This design was run with a modified .lib file in place of the original IHP SG13G2 PDK's. Gate delays, capacitances and power were changed (see the excerpt below), so these are not the results of the original IHP SG13G2. The PDK's .lef, .gds and wire RC files are unchanged.

<file path="src/rtl/irq_entry_unit_if.sv">
// irq_entry_unit_if: bundle between the priority encoder/core and the
// interrupt entry unit. The master side is the core plus the encoder. The
// slave side is the entry unit itself.
interface irq_entry_unit_if;
  logic       irq;
  logic [2:0] irq_vec;
  logic       ie_set;
  logic       ie_clr;
  logic       instr_boundary;
  logic [7:0] pc;
  logic       reti;
  logic       take_irq;
  logic [7:0] vec_addr;
  logic [2:0] irq_ack;
  logic       ret_valid;
  logic [7:0] ret_pc;
  logic       in_isr;
  logic       ie;
  logic [2:0] active_vec;

  modport master (
    output irq, irq_vec, ie_set, ie_clr, instr_boundary, pc, reti,
    input  take_irq, vec_addr, irq_ack, ret_valid, ret_pc, in_isr, ie, active_vec
  );

  modport slave (
    input  irq, irq_vec, ie_set, ie_clr, instr_boundary, pc, reti,
    output take_irq, vec_addr, irq_ack, ret_valid, ret_pc, in_isr, ie, active_vec
  );
endinterface

</file>
<file path="src/rtl/irq_entry_unit.sv">
// irq_entry_unit: interrupt entry/exit sequencer. It holds the global enable,
// waits for an instruction boundary before redirecting fetch, and keeps a
// context stack of {pc, source, ie} for RETI.
// Optional feature macro IRQ_NEST_EN: enables nesting of strictly
// higher-priority sources (stack depth 3). Without it, the stack depth is 1.
// Priority: the lower bit of irq_vec wins (timer > uart_rx > ext).
module irq_entry_unit #(
  parameter logic [7:0] VEC_BASE   = 8'hF0,
  parameter logic [7:0] VEC_STRIDE = 8'd4
) (
  input logic          clk,
  input logic          rst_n,
  irq_entry_unit_if.slave bus
);

`ifdef IRQ_NEST_EN
  localparam int DEPTH = 3;
  localparam bit NEST  = 1'b1;
`else
  localparam int DEPTH = 1;
  localparam bit NEST  = 1'b0;
`endif

  typedef enum logic [1:0] {IDLE, PEND, ISR} state_t;

  state_t     state, state_nx;
  logic [7:0] stk_pc  [DEPTH];
  logic [2:0] stk_vec [DEPTH];
  logic       stk_ie  [DEPTH];
  logic [1:0] sp;
  logic       ie_q;
  logic [2:0] pend_vec, pend_vec_nx;
  logic       valid_req, prio_ok, takeable, in_isr;
  logic       entry, pop;

  // The stack top always lives in entry 0, so the innermost ISR is stk_*[0].
  // When nesting is enabled, a request must strictly outrank the active source.
  always_comb begin
    in_isr    = (sp != 2'd0);
    valid_req = bus.irq && (bus.irq_vec == 3'b001 || bus.irq_vec == 3'b010 ||
                            bus.irq_vec == 3'b100);
    prio_ok   = in_isr ? (NEST && (bus.irq_vec < stk_vec[0])) : 1'b1;
    takeable  = valid_req && ie_q && prio_ok;
  end

  // Next state. A RETI is always served before any pending request.
  always_comb begin
    state_nx    = state;
    pend_vec_nx = pend_vec;
    entry       = 1'b0;
    pop         = 1'b0;
    case (state)
      IDLE: begin
        if (takeable) begin
          state_nx    = PEND;
          pend_vec_nx = bus.irq_vec;
        end
      end
      PEND: begin
        if (in_isr && bus.reti) begin
          pop      = 1'b1;
          state_nx = (sp == 2'd1) ? IDLE : ISR;
        end else if (!takeable) begin
          state_nx = in_isr ? ISR : IDLE;
        end else begin
          pend_vec_nx = bus.irq_vec;
          if (bus.instr_boundary) begin
            entry    = 1'b1;
            state_nx = ISR;
          end
        end
      end
      ISR: begin
        if (bus.reti) begin
          pop      = 1'b1;
          state_nx = (sp == 2'd1) ? IDLE : ISR;
        end else if (takeable) begin
          state_nx    = PEND;
          pend_vec_nx = bus.irq_vec;
        end
      end
      default: state_nx = IDLE;
    endcase
  end

  // State register and the pending source, which follows irq_vec while it waits.
  always_ff @(posedge clk or negedge rst_n) begin
    if (!rst_n) begin
      state    <= IDLE;
      pend_vec <= 3'b000;
    end else begin
      state    <= state_nx;
      pend_vec <= pend_vec_nx;
    end
  end

  // Global enable: entry clears, RETI restores, then DI beats EI.
  always_ff @(posedge clk or negedge rst_n) begin
    if (!rst_n) begin
      ie_q <= 1'b0;
    end else if (entry) begin
      ie_q <= 1'b0;
    end else if (pop) begin
      ie_q <= stk_ie[0];
    end else if (bus.ie_clr) begin
      ie_q <= 1'b0;
    end else if (bus.ie_set) begin
      ie_q <= 1'b1;
    end
  end

  // Context stack as a shift register: push shifts down, pop shifts up and zero-fills.
  always_ff @(posedge clk or negedge rst_n) begin
    if (!rst_n) begin
      sp <= 2'd0;
      for (int i = 0; i < DEPTH; i++) begin
        stk_pc[i]  <= 8'h00;
        stk_vec[i] <= 3'b000;
        stk_ie[i]  <= 1'b0;
      end
    end else if (entry) begin
      for (int i = DEPTH - 1; i > 0; i--) begin
        stk_pc[i]  <= stk_pc[i-1];
        stk_vec[i] <= stk_vec[i-1];
        stk_ie[i]  <= stk_ie[i-1];
      end
      stk_pc[0]  <= bus.pc;
      stk_vec[0] <= pend_vec;
      stk_ie[0]  <= ie_q;
      sp         <= sp + 2'd1;
    end else if (pop) begin
      for (int i = 0; i < DEPTH - 1; i++) begin
        stk_pc[i]  <= stk_pc[i+1];
        stk_vec[i] <= stk_vec[i+1];
        stk_ie[i]  <= stk_ie[i+1];
      end
      stk_pc[DEPTH-1]  <= 8'h00;
      stk_vec[DEPTH-1] <= 3'b000;
      stk_ie[DEPTH-1]  <= 1'b0;
      sp               <= sp - 2'd1;
    end
  end

  // Output decode. The pulses are zero outside the entry and return cycles.
  always_comb begin
    bus.take_irq   = entry;
    bus.irq_ack    = entry ? pend_vec : 3'b000;
    bus.ret_valid  = pop;
    bus.ret_pc     = pop ? stk_pc[0] : 8'h00;
    bus.in_isr     = in_isr;
    bus.ie         = ie_q;
    bus.active_vec = stk_vec[0];
    bus.vec_addr   = 8'h00;
    if (entry) begin
      case (pend_vec)
        3'b010:  bus.vec_addr = VEC_BASE + VEC_STRIDE;
        3'b100:  bus.vec_addr = VEC_BASE + {VEC_STRIDE[6:0], 1'b0};
        default: bus.vec_addr = VEC_BASE;
      endcase
    end
  end

endmodule

</file>
<file path="src/flat_wrapper.sv">
// flat-port wrapper written by rule: the top's interface ports become plain ports
module irq_entry_unit_flat 
#(
  parameter logic [7:0] VEC_BASE   = 8'hF0,
  parameter logic [7:0] VEC_STRIDE = 8'd4
)
  (clk, rst_n, bus_irq, bus_irq_vec, bus_ie_set, bus_ie_clr, bus_instr_boundary, bus_pc, bus_reti, bus_take_irq, bus_vec_addr, bus_irq_ack, bus_ret_valid, bus_ret_pc, bus_in_isr, bus_ie, bus_active_vec);
  irq_entry_unit_if bus_i ();
  input logic clk;
  input logic rst_n;
  input wire logic [$bits(bus_i.irq)-1:0] bus_irq;
  input wire logic [$bits(bus_i.irq_vec)-1:0] bus_irq_vec;
  input wire logic [$bits(bus_i.ie_set)-1:0] bus_ie_set;
  input wire logic [$bits(bus_i.ie_clr)-1:0] bus_ie_clr;
  input wire logic [$bits(bus_i.instr_boundary)-1:0] bus_instr_boundary;
  input wire logic [$bits(bus_i.pc)-1:0] bus_pc;
  input wire logic [$bits(bus_i.reti)-1:0] bus_reti;
  output wire logic [$bits(bus_i.take_irq)-1:0] bus_take_irq;
  output wire logic [$bits(bus_i.vec_addr)-1:0] bus_vec_addr;
  output wire logic [$bits(bus_i.irq_ack)-1:0] bus_irq_ack;
  output wire logic [$bits(bus_i.ret_valid)-1:0] bus_ret_valid;
  output wire logic [$bits(bus_i.ret_pc)-1:0] bus_ret_pc;
  output wire logic [$bits(bus_i.in_isr)-1:0] bus_in_isr;
  output wire logic [$bits(bus_i.ie)-1:0] bus_ie;
  output wire logic [$bits(bus_i.active_vec)-1:0] bus_active_vec;
  assign bus_i.irq = bus_irq;
  assign bus_i.irq_vec = bus_irq_vec;
  assign bus_i.ie_set = bus_ie_set;
  assign bus_i.ie_clr = bus_ie_clr;
  assign bus_i.instr_boundary = bus_instr_boundary;
  assign bus_i.pc = bus_pc;
  assign bus_i.reti = bus_reti;
  assign bus_take_irq = bus_i.take_irq;
  assign bus_vec_addr = bus_i.vec_addr;
  assign bus_irq_ack = bus_i.irq_ack;
  assign bus_ret_valid = bus_i.ret_valid;
  assign bus_ret_pc = bus_i.ret_pc;
  assign bus_in_isr = bus_i.in_isr;
  assign bus_ie = bus_i.ie;
  assign bus_active_vec = bus_i.active_vec;
  irq_entry_unit #(.VEC_BASE(VEC_BASE), .VEC_STRIDE(VEC_STRIDE)) u_core (.clk(clk), .rst_n(rst_n), .bus(bus_i));
endmodule
</file>
<file path="config.mk">
export PLATFORM = ihp-sg13g2
export DESIGN_NAME = irq_entry_unit_flat
export DESIGN_NICKNAME = d
export VERILOG_FILES = /design/src/rtl/irq_entry_unit_if.sv /design/src/rtl/irq_entry_unit.sv /design/src/flat_wrapper.sv
export SDC_FILE = /design/constraint.sdc
export NUM_CORES = 1
export LEC_CHECK = 0
export ABC_AREA = 1
export BUFFER_PORTS_ARGS = -buffer_cell sg13g2_buf_2
export CORE_AREA = 18 18 81 84
export CTS_CLUSTER_SIZE = 4
export DETAILED_ROUTE_END_ITERATION = 7
export DIE_AREA = 0 0 99 102
export GPL_ROUTABILITY_DRIVEN = 0
export HOLD_SLACK_MARGIN = 0.05
export LIB_FILES = /design/modified/sg13g2_stdcell_typ_1p20V_25C.lib
export PLACE_DENSITY_LB_ADDON = 0.1
export SYNTH_ARGS = -nofsm -noshare
export SYNTH_HDL_FRONTEND = slang
export SYNTH_SLANG_ARGS = --single-unit
</file>
<file path="constraint.sdc">
create_clock -name clk -period 2.9 [get_ports clk]
set_clock_uncertainty 0.2 [all_clocks]
set_input_delay 0.435 -clock clk [delete_from_list [all_inputs] [get_ports clk]]
set_output_delay 0.435 -clock clk [all_outputs]
set_load 0.05 [all_outputs]
</file>
<file path="ihp-sg13g2_excerpts/config.mk">
# Excerpt of ihp-sg13g2/config.mk
# A value set with ?= is a default, which the design's own settings replace.
export DONT_USE_CELLS += \
sg13g2_lgcp_1 \
sg13g2_sighold \
sg13g2_slgcp_1 \
sg13g2_dfrbp_2
export IO_PLACER_V ?= Metal2
export IO_PLACER_H ?= Metal3
export MIN_ROUTING_LAYER    ?= Metal2
export MAX_ROUTING_LAYER    ?= Metal5
</file>
<file path="ihp-sg13g2_excerpts/tech.lef">
# Excerpt of ihp-sg13g2/lef/sg13g2_tech.lef
LAYER Metal2
  TYPE ROUTING ;
  DIRECTION VERTICAL ;
  PITCH 0.48 ;
  WIDTH 0.20 ;
END Metal2
LAYER Metal3
  TYPE ROUTING ;
  DIRECTION HORIZONTAL ;
  PITCH 0.42 ;
  WIDTH 0.20 ;
END Metal3
LAYER Metal4
  TYPE ROUTING ;
  DIRECTION VERTICAL ;
  PITCH 0.48 ;
  WIDTH 0.20 ;
END Metal4
LAYER Metal5
  TYPE ROUTING ;
  DIRECTION HORIZONTAL ;
  PITCH 0.42 ;
  WIDTH 0.20 ;
END Metal5
# Excerpt of ihp-sg13g2/lef/sg13g2_stdcell.lef
SITE CoreSite
  CLASS CORE ;
  SIZE 0.48 BY 3.78 ;
END CoreSite
</file>
<file path="ihp-sg13g2_excerpts/setRC.tcl">
# Excerpt of ihp-sg13g2/setRC.tcl
# Resistance in kohm and capacitance in pF, per um of wire. Final timing uses extracted values instead.
set_layer_rc -layer Metal2 -resistance 2.53519E-03 -capacitance 1.69121E-04
set_layer_rc -layer Metal3 -resistance 1.54329E-03 -capacitance 1.82832E-04
set_layer_rc -layer Metal4 -resistance 6.31424E-04 -capacitance 1.66454E-04
set_layer_rc -layer Metal5 -resistance 6.84051E-04 -capacitance 8.57431E-05
set_wire_rc -signal -resistance 2.07259E-03 -capacitance 1.73072E-04
set_wire_rc -clock -resistance 2.48603E-03 -capacitance 1.44812E-04
</file>
<file path="ihp-sg13g2_excerpts/modified/cells.lib">
/* modified .lib (not the original values) */
/* An excerpt, not the whole library; the values are the modified ones that the flow read. It holds,
   for a selection of cell families, the type with the most instances after synthesis of the first
   run. Some cells of the worst setup path after layout of the first run are included. Delay tables
   are given for some arcs of that path, cut to the rows and columns near its slews and loads. The
   other tables are samples, cut to their first index points. Other cells, attributes and tables are
   omitted. */
/* /design/modified/sg13g2_stdcell_typ_1p20V_25C.lib (modified) */
library (sg13g2_stdcell_typ_1p20V_25C) {
  delay_model : table_lookup;
  capacitive_load_unit (1,pf);
  leakage_power_unit : "1pW";
  time_unit : "1ns";
  voltage_unit : "1V";
  input_threshold_pct_fall : 50;
  input_threshold_pct_rise : 50;
  nom_voltage : 1.2;
  output_threshold_pct_fall : 50;
  output_threshold_pct_rise : 50;
  slew_lower_threshold_pct_fall : 20;
  slew_lower_threshold_pct_rise : 20;
  slew_upper_threshold_pct_fall : 80;
  slew_upper_threshold_pct_rise : 80;
  power_lut_template (POWER_7x7ds1) {
    variable_1 : input_transition_time;
    variable_2 : total_output_net_capacitance;
  }
  lu_table_template (TIMING_DELAY_7x7ds1) {
    variable_1 : input_net_transition;
    variable_2 : total_output_net_capacitance;
  }
  power_lut_template (passive_POWER_7x1ds1) {
    variable_1 : input_transition_time;
  }
  cell (sg13g2_a21oi_1) {
    area : 9.072;
    cell_leakage_power : 121.346;
    pin (Y) {
      direction : "output";
      function : "!((A1*A2)+B1)";
      timing () {
        related_pin : "A1";
        timing_sense : negative_unate;
        timing_type : combinational;
        cell_rise (TIMING_DELAY_7x7ds1) {
          index_1 ("0.0186, 0.0966, 0.174");
          index_2 ("0.001, 0.0234");
          values ( \
            "0.0394046, 0.150111", \
            "0.0610242, 0.177376", \
            "0.0728587, 0.2003" \
          );
        }
      }
    }
    pin (A1) {
      direction : "input";
      capacitance : 0.00310434;
      rise_capacitance : 0.0030755;
      fall_capacitance : 0.00313318;
    }
    pin (A2) {
      direction : "input";
      capacitance : 0.00314097;
      rise_capacitance : 0.00318869;
      fall_capacitance : 0.00309325;
    }
    pin (B1) {
      direction : "input";
      capacitance : 0.00296464;
      rise_capacitance : 0.00303726;
      fall_capacitance : 0.00289202;
    }
  }
  cell (sg13g2_buf_1) {
    area : 7.2576;
    cell_leakage_power : 112.523;
    pin (X) {
      direction : "output";
      function : "A";
      timing () {
        related_pin : "A";
        timing_sense : positive_unate;
        timing_type : combinational;
        cell_rise (TIMING_DELAY_7x7ds1) {
          index_1 ("0.0186, 0.0966, 0.174, 0.3294, 0.6408");
          index_2 ("0.001, 0.0234, 0.039, 0.0648");
          values ( \
            "0.0472159, 0.109549, 0.150946, 0.219278", \
            "0.0788256, 0.141767, 0.183231, 0.251455", \
            "0.0985986, 0.16224, 0.203626, 0.271965", \
            "0.126263, 0.192569, 0.233877, 0.301907", \
            "0.163453, 0.236558, 0.277511, 0.345455" \
          );
        }
      }
    }
    pin (A) {
      direction : "input";
      capacitance : 0.00185598;
      rise_capacitance : 0.00188004;
      fall_capacitance : 0.00183192;
    }
  }
  cell (sg13g2_buf_2) {
    area : 9.072;
    pin (X) {
      direction : "output";
      function : "A";
      timing () {
        related_pin : "A";
        timing_sense : positive_unate;
        timing_type : combinational;
        cell_rise (TIMING_DELAY_7x7ds1) {
          index_1 ("0.0186, 0.0966, 0.174, 0.3294");
          index_2 ("0.001, 0.0468, 0.078");
          values ( \
            "0.0532649, 0.119892, 0.161469", \
            "0.088833, 0.156487, 0.198018", \
            "0.111846, 0.180908, 0.222502", \
            "0.145152, 0.218231, 0.259149" \
          );
        }
      }
    }
    pin (A) {
      direction : "input";
      capacitance : 0.00214779;
      rise_capacitance : 0.00218366;
      fall_capacitance : 0.00211193;
    }
  }
  cell (sg13g2_dfrbpq_1) {
    area : 48.9888;
    cell_leakage_power : 566.673;
    pin (Q) {
      direction : "output";
      function : "IQ";
      timing () {
        related_pin : "CLK";
        timing_sense : non_unate;
        timing_type : rising_edge;
        cell_rise (TIMING_DELAY_7x7ds1) {
          index_1 ("0.0186, 0.0966");
          index_2 ("0.001, 0.0234, 0.039");
          values ( \
            "0.171943, 0.243712, 0.291359", \
            "0.213271, 0.285672, 0.333447" \
          );
        }
      }
    }
    pin (CLK) {
      direction : "input";
      capacitance : 0.00290816;
      rise_capacitance : 0.00311782;
      fall_capacitance : 0.00266357;
      internal_power () {
        rise_power (passive_POWER_7x1ds1) {
          index_1 ("0.0186, 0.0966, 0.174");
          values ( \
            "0.012041, 0.0116199, 0.0116487" \
          );
        }
      }
    }
    pin (D) {
      direction : "input";
      capacitance : 0.0014906;
      rise_capacitance : 0.00148001;
      fall_capacitance : 0.00150121;
    }
    pin (RESET_B) {
      direction : "input";
      capacitance : 0.00534099;
      rise_capacitance : 0.00535142;
      fall_capacitance : 0.0053323;
    }
    ff (IQ,IQN) {
      clear : "RESET_B'";
      clocked_on : "CLK";
      next_state : "D";
    }
  }
  cell (sg13g2_inv_1) {
    area : 5.4432;
    cell_leakage_power : 62.3732;
    pin (Y) {
      direction : "output";
      function : "!(A)";
      timing () {
        related_pin : "A";
        timing_sense : negative_unate;
        timing_type : combinational;
        cell_rise (TIMING_DELAY_7x7ds1) {
          index_1 ("0.0966, 0.174");
          index_2 ("0.001, 0.0234, 0.039");
          values ( \
            "0.025095, 0.0802488, 0.108575", \
            "0.0311594, 0.101449, 0.133079" \
          );
        }
      }
      internal_power () {
        related_pin : "A";
        rise_power (POWER_7x7ds1) {
          index_1 ("0.0186, 0.0966, 0.174");
          index_2 ("0.001, 0.0234");
          values ( \
            "0.00147282, 0.00189395", \
            "0.00147238, 0.00165952", \
            "0.00165036, 0.0016055" \
          );
        }
      }
    }
    pin (A) {
      direction : "input";
      capacitance : 0.00240866;
      rise_capacitance : 0.00245213;
      fall_capacitance : 0.0023652;
    }
  }
  cell (sg13g2_inv_2) {
    area : 7.2576;
    pin (Y) {
      direction : "output";
      function : "!(A)";
      timing () {
        related_pin : "A";
        timing_sense : negative_unate;
        timing_type : combinational;
        cell_rise (TIMING_DELAY_7x7ds1) {
          index_1 ("0.0966, 0.174, 0.3294, 0.6408");
          index_2 ("0.001, 0.0468, 0.078");
          values ( \
            "0.021208, 0.0798311, 0.108169", \
            "0.0260357, 0.100866, 0.132605", \
            "0.0317988, 0.133615, 0.1736", \
            "0.0382808, 0.180847, 0.2349" \
          );
        }
      }
    }
    pin (A) {
      direction : "input";
      capacitance : 0.0047669;
      rise_capacitance : 0.00485218;
      fall_capacitance : 0.00468161;
    }
  }
  cell (sg13g2_nand2_1) {
    area : 7.2576;
    cell_leakage_power : 176.303;
    pin (Y) {
      direction : "output";
      function : "!(A*B)";
      internal_power () {
        related_pin : "B";
        rise_power (POWER_7x7ds1) {
          index_1 ("0.0186, 0.0966");
          index_2 ("0.001, 0.0234, 0.039");
          values ( \
            "0.0020716, 0.00222829, 0.00220208", \
            "0.00190959, 0.00208372, 0.00208924" \
          );
        }
      }
    }
    pin (A) {
      direction : "input";
      capacitance : 0.00291479;
      rise_capacitance : 0.00295692;
      fall_capacitance : 0.00287266;
    }
    pin (B) {
      direction : "input";
      capacitance : 0.0030079;
      rise_capacitance : 0.00312699;
      fall_capacitance : 0.0028888;
    }
  }
  cell (sg13g2_nand4_1) {
    area : 10.8864;
    pin (Y) {
      direction : "output";
      function : "!(A*B*C*D)";
      timing () {
        related_pin : "C";
        timing_sense : negative_unate;
        timing_type : combinational;
        cell_fall (TIMING_DELAY_7x7ds1) {
          index_1 ("0.0186, 0.0966");
          index_2 ("0.001, 0.0234");
          values ( \
            "0.0696869, 0.22626", \
            "0.0922592, 0.25265" \
          );
        }
      }
      timing () {
        related_pin : "D";
        timing_sense : negative_unate;
        timing_type : combinational;
        cell_fall (TIMING_DELAY_7x7ds1) {
          index_1 ("0.0186, 0.0966");
          index_2 ("0.0234, 0.039");
          values ( \
            "0.229583, 0.337426", \
            "0.255187, 0.363348" \
          );
        }
      }
    }
    pin (A) {
      direction : "input";
      capacitance : 0.00289974;
      rise_capacitance : 0.00293149;
      fall_capacitance : 0.00286798;
    }
    pin (B) {
      direction : "input";
      capacitance : 0.00304044;
      rise_capacitance : 0.00313805;
      fall_capacitance : 0.00294283;
    }
    pin (C) {
      direction : "input";
      capacitance : 0.00305936;
      rise_capacitance : 0.0031698;
      fall_capacitance : 0.00294892;
    }
    pin (D) {
      direction : "input";
      capacitance : 0.00302933;
      rise_capacitance : 0.00315248;
      fall_capacitance : 0.00290619;
    }
  }
  cell (sg13g2_nor2_1) {
    area : 7.2576;
    cell_leakage_power : 94.5328;
    pin (Y) {
      direction : "output";
      function : "!(A+B)";
      timing () {
        related_pin : "A";
        timing_sense : negative_unate;
        timing_type : combinational;
        cell_rise (TIMING_DELAY_7x7ds1) {
          index_1 ("0.0186, 0.0966");
          index_2 ("0.001, 0.0234");
          values ( \
            "0.0482401, 0.198855", \
            "0.0754522, 0.234646" \
          );
        }
      }
    }
    pin (A) {
      direction : "input";
      capacitance : 0.0026758;
      rise_capacitance : 0.00265072;
      fall_capacitance : 0.00270088;
    }
    pin (B) {
      direction : "input";
      capacitance : 0.00256877;
      rise_capacitance : 0.00263364;
      fall_capacitance : 0.0025039;
    }
  }
  cell (sg13g2_o21ai_1) {
    area : 9.072;
    cell_leakage_power : 177.296;
    pin (Y) {
      direction : "output";
      function : "!((A1+A2)*B1)";
      timing () {
        related_pin : "A1";
        timing_sense : negative_unate;
        timing_type : combinational;
        cell_rise (TIMING_DELAY_7x7ds1) {
          index_1 ("0.0186, 0.0966, 0.174");
          index_2 ("0.001, 0.0234, 0.039");
          values ( \
            "0.05481, 0.183374, 0.271407", \
            "0.0781856, 0.209946, 0.298211", \
            "0.0933849, 0.232687, 0.321275" \
          );
        }
      }
    }
    pin (A1) {
      direction : "input";
      capacitance : 0.00286582;
      rise_capacitance : 0.00294455;
      fall_capacitance : 0.00278708;
    }
    pin (A2) {
      direction : "input";
      capacitance : 0.00283951;
      rise_capacitance : 0.00299841;
      fall_capacitance : 0.00268061;
    }
    pin (B1) {
      direction : "input";
      capacitance : 0.00272819;
      rise_capacitance : 0.00280468;
      fall_capacitance : 0.00265169;
    }
  }
  cell (sg13g2_tielo) {
    area : 7.2576;
    cell_leakage_power : 96.6062;
    pin (L_LO) {
      direction : "output";
      function : "0";
    }
  }
  cell (sg13g2_xnor2_1) {
    area : 14.5152;
    cell_leakage_power : 218.139;
    pin (Y) {
      direction : "output";
      function : "!(A^B)";
      timing () {
        related_pin : "A";
        timing_sense : non_unate;
        timing_type : combinational;
        cell_rise (TIMING_DELAY_7x7ds1) {
          index_1 ("0.0186, 0.0966, 0.174");
          index_2 ("0.001, 0.0234");
          values ( \
            "0.0380773, 0.13049", \
            "0.0573565, 0.153008", \
            "0.069333, 0.172457" \
          );
        }
      }
    }
    pin (A) {
      direction : "input";
      capacitance : 0.00612775;
      rise_capacitance : 0.00616393;
      fall_capacitance : 0.00609157;
    }
    pin (B) {
      direction : "input";
      capacitance : 0.00554626;
      rise_capacitance : 0.00556947;
      fall_capacitance : 0.00552304;
    }
  }
}
</file>
The following results are with the modified .lib, not the original.
; ---- Cells and area after synthesis of the first run, for the excerpt's cell types
[synth_cells_by_type]
columns = lib_cell, count, total_area_um2
row1 = nand2_1, 35, 254.0
row2 = dfrbpq_1, 20, 979.8
row3 = inv_1, 20, 108.9
row4 = buf_1, 6, 43.5
row5 = a21oi_1, 5, 45.4
row6 = o21ai_1, 5, 45.4
row7 = inv_2, 4, 29.0
row8 = nand4_1, 3, 32.7
row9 = xnor2_1, 2, 29.0
row10 = nor2_1, 2, 14.5
row11 = tielo, 1, 7.3
row12 = types not in the excerpt (7), 41, 442.7
row13 = total, 144, 2032.1

; ---- Worst setup path after layout of the first run, arc by arc
; Extracted parasitics: loads include the wires, and delays are computed at the effective capacitance, not at the whole load.
[layout_launch]
kind = input-to-output
input_arrival_ns = 0.4350
[layout_arcs]
columns = lib_cell, arc, edges, input_wire_delay_ns, input_slew_ns, output_load_pF, cell_delay_ns, t_out_ns
row1 = buf_2, A to X, rise to rise, 0.0000, 0.0000, 0.0048, 0.0502, 0.4853
row2 = nand4_1, C to Y, rise to fall, 0.0000, 0.0199, 0.0109, 0.1392, 0.6245
row3 = inv_1, A to Y, fall to rise, 0.0002, 0.1321, 0.0035, 0.0348, 0.6596
row4 = nand4_1, D to Y, rise to fall, 0.0000, 0.0271, 0.0290, 0.2706, 0.9302
row5 = inv_2, A to Y, fall to rise, 0.0003, 0.2968, 0.0197, 0.0697, 1.0002
row6 = buf_1, A to X, rise to rise, 0.0001, 0.0585, 0.0441, 0.1803, 1.1806
row7 = buf_1, A to X, rise to rise, 0.0010, 0.1753, 0.0337, 0.1896, 1.3712
row8 = buf_2, A to X, rise to rise, 0.0003, 0.1362, 0.0546, 0.1789, 1.5504
[layout_path_end]
t_arrival_ns = 1.5512
t_required_ns = 2.2650
slack_ns = 0.7138

The following results are with the modified .lib, not the original.
==> impl_metrics.env, run 1 <==
export IMPL_overflow=0
export IMPL_seqPwrFrac_pct=68.1
export IMPL_final_cell_area_sq_mm=0.00241
export IMPL_dpl_cell_area_sq_mm=0.00236
export IMPL_muxShareOfSynthArea_pct=0
export IMPL_slew_headroom_pct=88.2
export IMPL_synthCells=144
export IMPL_cpPeakStageDelay_ns=0.27
export IMPL_internal_power_uw=558
export IMPL_synth_area_sq_mm=0.00203
export IMPL_antenna_found_initial=0
export IMPL_drv_slew=0
export IMPL_final_nets=210
export IMPL_chipWidth_um=99
export IMPL_grt_max_degree=9
export IMPL_cts_tree="done"
export IMPL_combPwrFrac_pct=18.8
export IMPL_grt_pass1_vias=964
export IMPL_drv_fanout=0
export IMPL_path_cells="buf_2 > nand4_1 > inv_1 > nand4_1 > inv_2 > buf_1 > buf_1 > buf_2"
export IMPL_power_share_clock_pct=13.1
export IMPL_portBuffers=41
export IMPL_cts_buffers=5
export IMPL_routed_wl_um=3960
export IMPL_p_per_area_mw_per_mm2=303
export IMPL_first_pass_iters=4
export IMPL_hold_depth=2
export IMPL_coreArea_sq_mm=0.00401
export IMPL_fmax_mhz=457
export IMPL_fin_cells=190
export IMPL_drc=0
export IMPL_cp_data_arrival_time_ns=1.55
export IMPL_clk_pin_slew_ns=0.06
export IMPL_antennaDiodeCount=0
export IMPL_ant_nets=0
export IMPL_switching_share_pct=23.5
export IMPL_power_switching_uw=171
export IMPL_synth_top_area_cell="dfrbpq_1"
export IMPL_cts_root_buf="buf_2"
export IMPL_cts_setup_buffers=0
export IMPL_synth_compound_area_share_pct=5.09
export IMPL_yosys_area_share_xor_xnor_pct=1.43
export IMPL_dieArea_sq_mm=0.0101
export IMPL_end_kind="output port"
export IMPL_synth_seq_cells=20
export IMPL_synth_cell_type_count=18
export IMPL_maxCapViolCount=0
export IMPL_r2r_slack_ns=1.36
export IMPL_synth_simple_gate_area_share_pct=31.9
export IMPL_cts_sinks=20
export IMPL_syn_area_per_cell_sq_um=14.1
export IMPL_fin_ws_ns=0.714
export IMPL_finalHoldViolations=0
export IMPL_status="completed"
export IMPL_post_drt_wl_per_cell_um=20.8
export IMPL_worst_path_max_delay_cell="nand4_1"
export IMPL_yosysTopAreaCellShare_pct=48.2
export IMPL_post_route_period_util_pct=75.4
export IMPL_crit_path_start_kind="input pin"
export IMPL_r2r_end="u_core.stk_pc[3]"
export IMPL_final_setup_viol_count=0
export IMPL_vias=984
export IMPL_hold_path_class="reg -> reg"
export IMPL_grt_pass1_wl_um=6290
export IMPL_ios=44
export IMPL_dp_cells=185
export IMPL_pre_cts_slack_ns=0.715
export IMPL_clock_latency_ns=0.18
export IMPL_timing_setup_tns_ns=0
export IMPL_ctsResizeCount=0
export IMPL_whs_ns=0.114
export IMPL_ys_warn_count=1
export IMPL_hpwl_um=3260
export IMPL_leakage_nw=177
export IMPL_die_h_um=102
export IMPL_drtIter0Drc=69
export IMPL_synth_comb_area_leader="simple AND/OR/NAND/NOR gates"
export IMPL_r2r_cells=9
export IMPL_rsz0062_at_grt="no"
export IMPL_period_needed_ns=2.19
export IMPL_start_util_pct=50.7
export IMPL_area_growth_pct=18.6
export IMPL_grt_total_usage_pct=5.85
export IMPL_rows=17
export IMPL_htreeDepth=2
export IMPL_n_tap_cell=0
export IMPL_viasPerCell=5.18
export IMPL_cts_buffer_depth=2
export IMPL_synth_area_leaders="dfrbpq_1 48%, nand2_1 13%, nand2_2 8.6%"
export IMPL_hp_start="u_core.stk_pc[6]"
export IMPL_r2r_start="u_core.sp[1]"
export IMPL_yosysSeqAreaShare_pct=48.2
export IMPL_fillers=230
export IMPL_cp_required_ns=2.27
export IMPL_hold_buffers=0
export IMPL_criticalPathCategory="in -> out"
export IMPL_path_max_fanout=8
export IMPL_tightest_slew_ns=0.297
export IMPL_final_layout_size_suffix_gt1_share_pct=35.8
export IMPL_holdPathEnd="u_core.stk_pc[6]"
export IMPL_ir_drop_mv=6.82
==> metal layers <==
metal / track usage, % / vias up / routed length, um
Metal1: - / 544 / -
Metal2: 15.2 / 422 / 2280
Metal3: 8.81 / 18 / 1630
Metal4: 0 / 0 / 48
Metal5: 0 / - / 0
==> critical path: cells and delay by family <==
| kind | cells | cell delay (ns) |
|---|---|---|
| and+or+nand+nor | 2 | 0.41 |
| buffers and inverters | 6 | 0.70 |
==> synth_stat cells (all sizes together) <==
library cell  count
nand2            51
inv              26
dfrbpq           20
nand3            16
buf               9
a21oi             5
o21ai             5
nand2b            3
nand4             3
nor2              2
xnor2             2
a21o              1
tielo             1
==> power groups by stage <==
stage	combinational, mW	clock [mW]	sequential [mW]
after floorplan	0.0958	0	0.503
after global placement	0.135	0	0.502
after detailed placement	0.137	0	0.505
after CTS	0.139	0.101	0.496
after global routing	0.152	0.110	0.499
final	0.137	0.0957	0.496
==> flip-flops by register name, summed over array words and instances, names as in the netlist <==
| signal | flops |
|---|---|
| u_core.bus.ie | 1 |
| u_core.stk_ie | 1 |
| u_core.sp | 2 |
| u_core.stk_pc | 8 |
| u_core.state | 2 |
| u_core.pend_vec | 3 |
| u_core.bus.active_vec | 3 |
==> placed cells by master (no fill, tap or decap) <==
cell and n:
inv_2 4, nand2_2 16, nand2_1 35, buf_1 8, inv_1 20, tielo 2
buf_2 46, xnor2_1 2, o21ai_1 5, a21oi_1 5, nor2_1 2, nand4_1 3
inv_4 2, nand3_1 16, a21o_1 1, nand2b_1 3, dfrbpq_1 20
==> cell families (layout without fill, tap and decap cells) <==
kind of cell,Yosys count,in the layout
other cells,1,2
compound gates,11,11
simple gates,75,75
flops,20,20
xor+xnor,2,2
buf+inv,35,80
==> stage by stage <==
| stage | power, mW | utilization [%] |
|---|---|---|
| final | 0.729 | 60.1 |
| after CTS | 0.735 | 60.1 |
| after global placement | 0.637 | 59.0 |
| after floorplan | 0.599 | - |
| after global routing | 0.761 | 60.1 |
| after detailed placement | 0.642 | 59.0 |
==> cell type report <==
cell class                 count  area (sq um)  area share (%)
clock buffer                   5          45.4            1.88
sequential                    20           980            40.7
tie                            2          14.5           0.602
multi-input combinational     88           780            32.4
timing repair buffer          49           430            17.8
inverter                      26           160            6.63
==> how the worst max path moves through the flow <==
stage / start / endpoint / slack (ns) / depth (start not counted)
finish: bus_irq / bus_vec_addr[6] / 0.71 / 8
global route: bus_irq_vec[0] / bus_take_irq / 0.55 / 9
CTS: bus_irq / bus_vec_addr[6] / 0.70 / 8
detailed placement: bus_irq / bus_vec_addr[6] / 0.72 / 8
global placement: bus_irq / bus_take_irq / 0.78 / 8
floorplan: bus_irq / bus_vec_addr[2] / 1.17 / 8
No activity file was read; power rests on OpenSTA's default activity.
==> run 2, diff against run 1 <==
CORE_AREA = not set   (was 18 18 81 84)
CORE_UTILIZATION = 45   (was not set)
DIE_AREA = not set   (was 0 0 99 102)
clock period = 2 ns   (was 2.9 ns; I/O delays follow)
The following results are with the modified .lib, not the original.
==> impl_metrics.env, run 2 (same netlist as run 1, synthesis figures left out) <==
export IMPL_end_kind="output port"
export IMPL_path_cells="inv_4 > nand4_1 > inv_1 > nand4_1 > inv_2 > buf_1 > nand2_1 > inv_1 > buf_2"
export IMPL_tightest_slew_ns=0.218
export IMPL_drv_fanout=0
export IMPL_hold_depth=3
export IMPL_htreeDepth=2
export IMPL_coreArea_sq_mm=0.00429
export IMPL_cts_tree="done"
export IMPL_r2r_cells=9
export IMPL_layout_common_cells="46 x buf_2, 35 x nand2_1, 20 x inv_1, 20 x dfrbpq_1"
export IMPL_clk_pin_slew_ns=0.06
export IMPL_cts_setup_buffers=0
export IMPL_final_cell_area_sq_mm=0.00242
export IMPL_dpl_cell_area_sq_mm=0.00238
export IMPL_ant_nets=0
export IMPL_rsz0062_at_grt="no"
export IMPL_finalHoldViolations=0
export IMPL_total_power_mw=1.05
export IMPL_ir_drop_mv=4.85
export IMPL_final_nets=212
export IMPL_rows=17
export IMPL_whs_ns=0.0739
export IMPL_portBuffers=41
export IMPL_drc=0
export IMPL_hold_buffers=0
export IMPL_n_tap_cell=0
export IMPL_period_needed_ns=1.62
export IMPL_antenna_found_initial=0
export IMPL_largest_register="u_core.stk_pc"
export IMPL_cts_buffer_depth=2
export IMPL_cp_data_arrival_time_ns=1.12
export IMPL_worst_path_max_delay_cell="dfrbpq_1"
export IMPL_cts_sinks=20
export IMPL_status="completed"
export IMPL_vias=993
export IMPL_leakage_nw=201
export IMPL_slew_headroom_pct=91.3
export IMPL_cp_required_ns=1.50
export IMPL_dp_cells=187
export IMPL_fmax_mhz=619
export IMPL_hold_path_class="in -> reg"
export IMPL_drv_slew=0
export IMPL_antennaDiodeCount=0
export IMPL_timing_setup_tns_ns=0
export IMPL_cpPeakStageDelay_ns=0.24
export IMPL_final_setup_viol_count=0
export IMPL_final_layout_size_suffix_gt1_share_pct=35.4
export IMPL_ctsResizeCount=0
export IMPL_largest_register_ffs=8
export IMPL_clock_latency_ns=0.17
export IMPL_drtIter0Drc=81
export IMPL_fin_cells=192
export IMPL_layout_commonest_cell="buf_2"
export IMPL_routed_wl_um=3910
export IMPL_grt_pass1_wl_um=6090
export IMPL_post_route_period_util_pct=80.8
export IMPL_cts_buffers=5
export IMPL_p_per_area_mw_per_mm2=434
export IMPL_start_util_pct=47.4
export IMPL_ios=44
export IMPL_maxCapViolCount=0
export IMPL_dieArea_sq_mm=0.0104
export IMPL_path_max_fanout=6
export IMPL_post_drt_wl_per_cell_um=20.4
export IMPL_area_growth_pct=19.3
export IMPL_overflow=0
export IMPL_grt_max_degree=9
export IMPL_hpwl_um=3210
export IMPL_die_h_um=102
export IMPL_criticalPathCategory="reg -> out"
export IMPL_grt_pass1_vias=1007
export IMPL_first_pass_iters=2
export IMPL_chipWidth_um=102
export IMPL_grt_total_usage_pct=5.32
export IMPL_cts_root_buf="buf_2"
export IMPL_viasPerCell=5.17
export IMPL_crit_path_start_kind="flip-flop"
==> run 2: changes by cell type in the layout (fill, tap and decap cells not counted), sizes merged <==
cell / previous run / this run
buf: 54 / 56
==> run 2: stage by stage <==
| stage | worst slack, ns | utilization [%] |
|---|---|---|
| floorplan | 0.444 | - |
| global placement | 0.481 | 55.5 |
| detailed placement | 0.466 | 55.5 |
| CTS | 0.371 | 56.5 |
| global route | 0.269 | 56.5 |
| finish | 0.385 | 56.5 |
==> run 2: per-layer routing <==
metal	vias to the layer above	global-route usage, %	wire, um
Metal5	-	0	0
Metal4	0	0	27
Metal3	6	8.05	1680
Metal2	442	14.1	2210
Metal1	545	-	-
==> run 2: cell type report <==
cell class | count | area (sq um)
Clock buffer | 5 | 45.4
Fill cell | 257 | 1860
Inverter | 26 | 160
Multi-Input combinational cell | 88 | 780
Sequential cell | 20 | 980
Tie cell | 2 | 14.5
Timing Repair Buffer | 51 | 445
==> run 2: final timing paths <==
| path | from | end | slack (ns) |
|---|---|---|---|
| max | u_core.sp[1] | bus_irq_ack[0] | 0.38 |
| min | bus_pc[3] | u_core.stk_pc[3] | 0.07 |
| max reg2reg | u_core.sp[1] | u_core.stk_pc[7] | 0.65 |
| min reg2reg | u_core.bus.active_vec[2] | u_core.bus.active_vec[2] | 0.11 |
| max in group asynchronous | rst_n | u_core.stk_pc[1] | 1.15 |
| min in group asynchronous | rst_n | u_core.sp[0] | 0.18 |
==> run 2: critical path: cells and delay by family, from the launching register on <==
| kind | cells | cell delay, ns |
|---|---|---|
| simple gates | 3 | 0.33 |
| buf+inv | 6 | 0.37 |
| flops | 1 | 0.24 |
==> run 2: report_power, final <==
group          internal [mW]  switching (mW)
Clock                 0.0519          0.0828
Sequential             0.685          0.0343
Combinational         0.0718           0.127
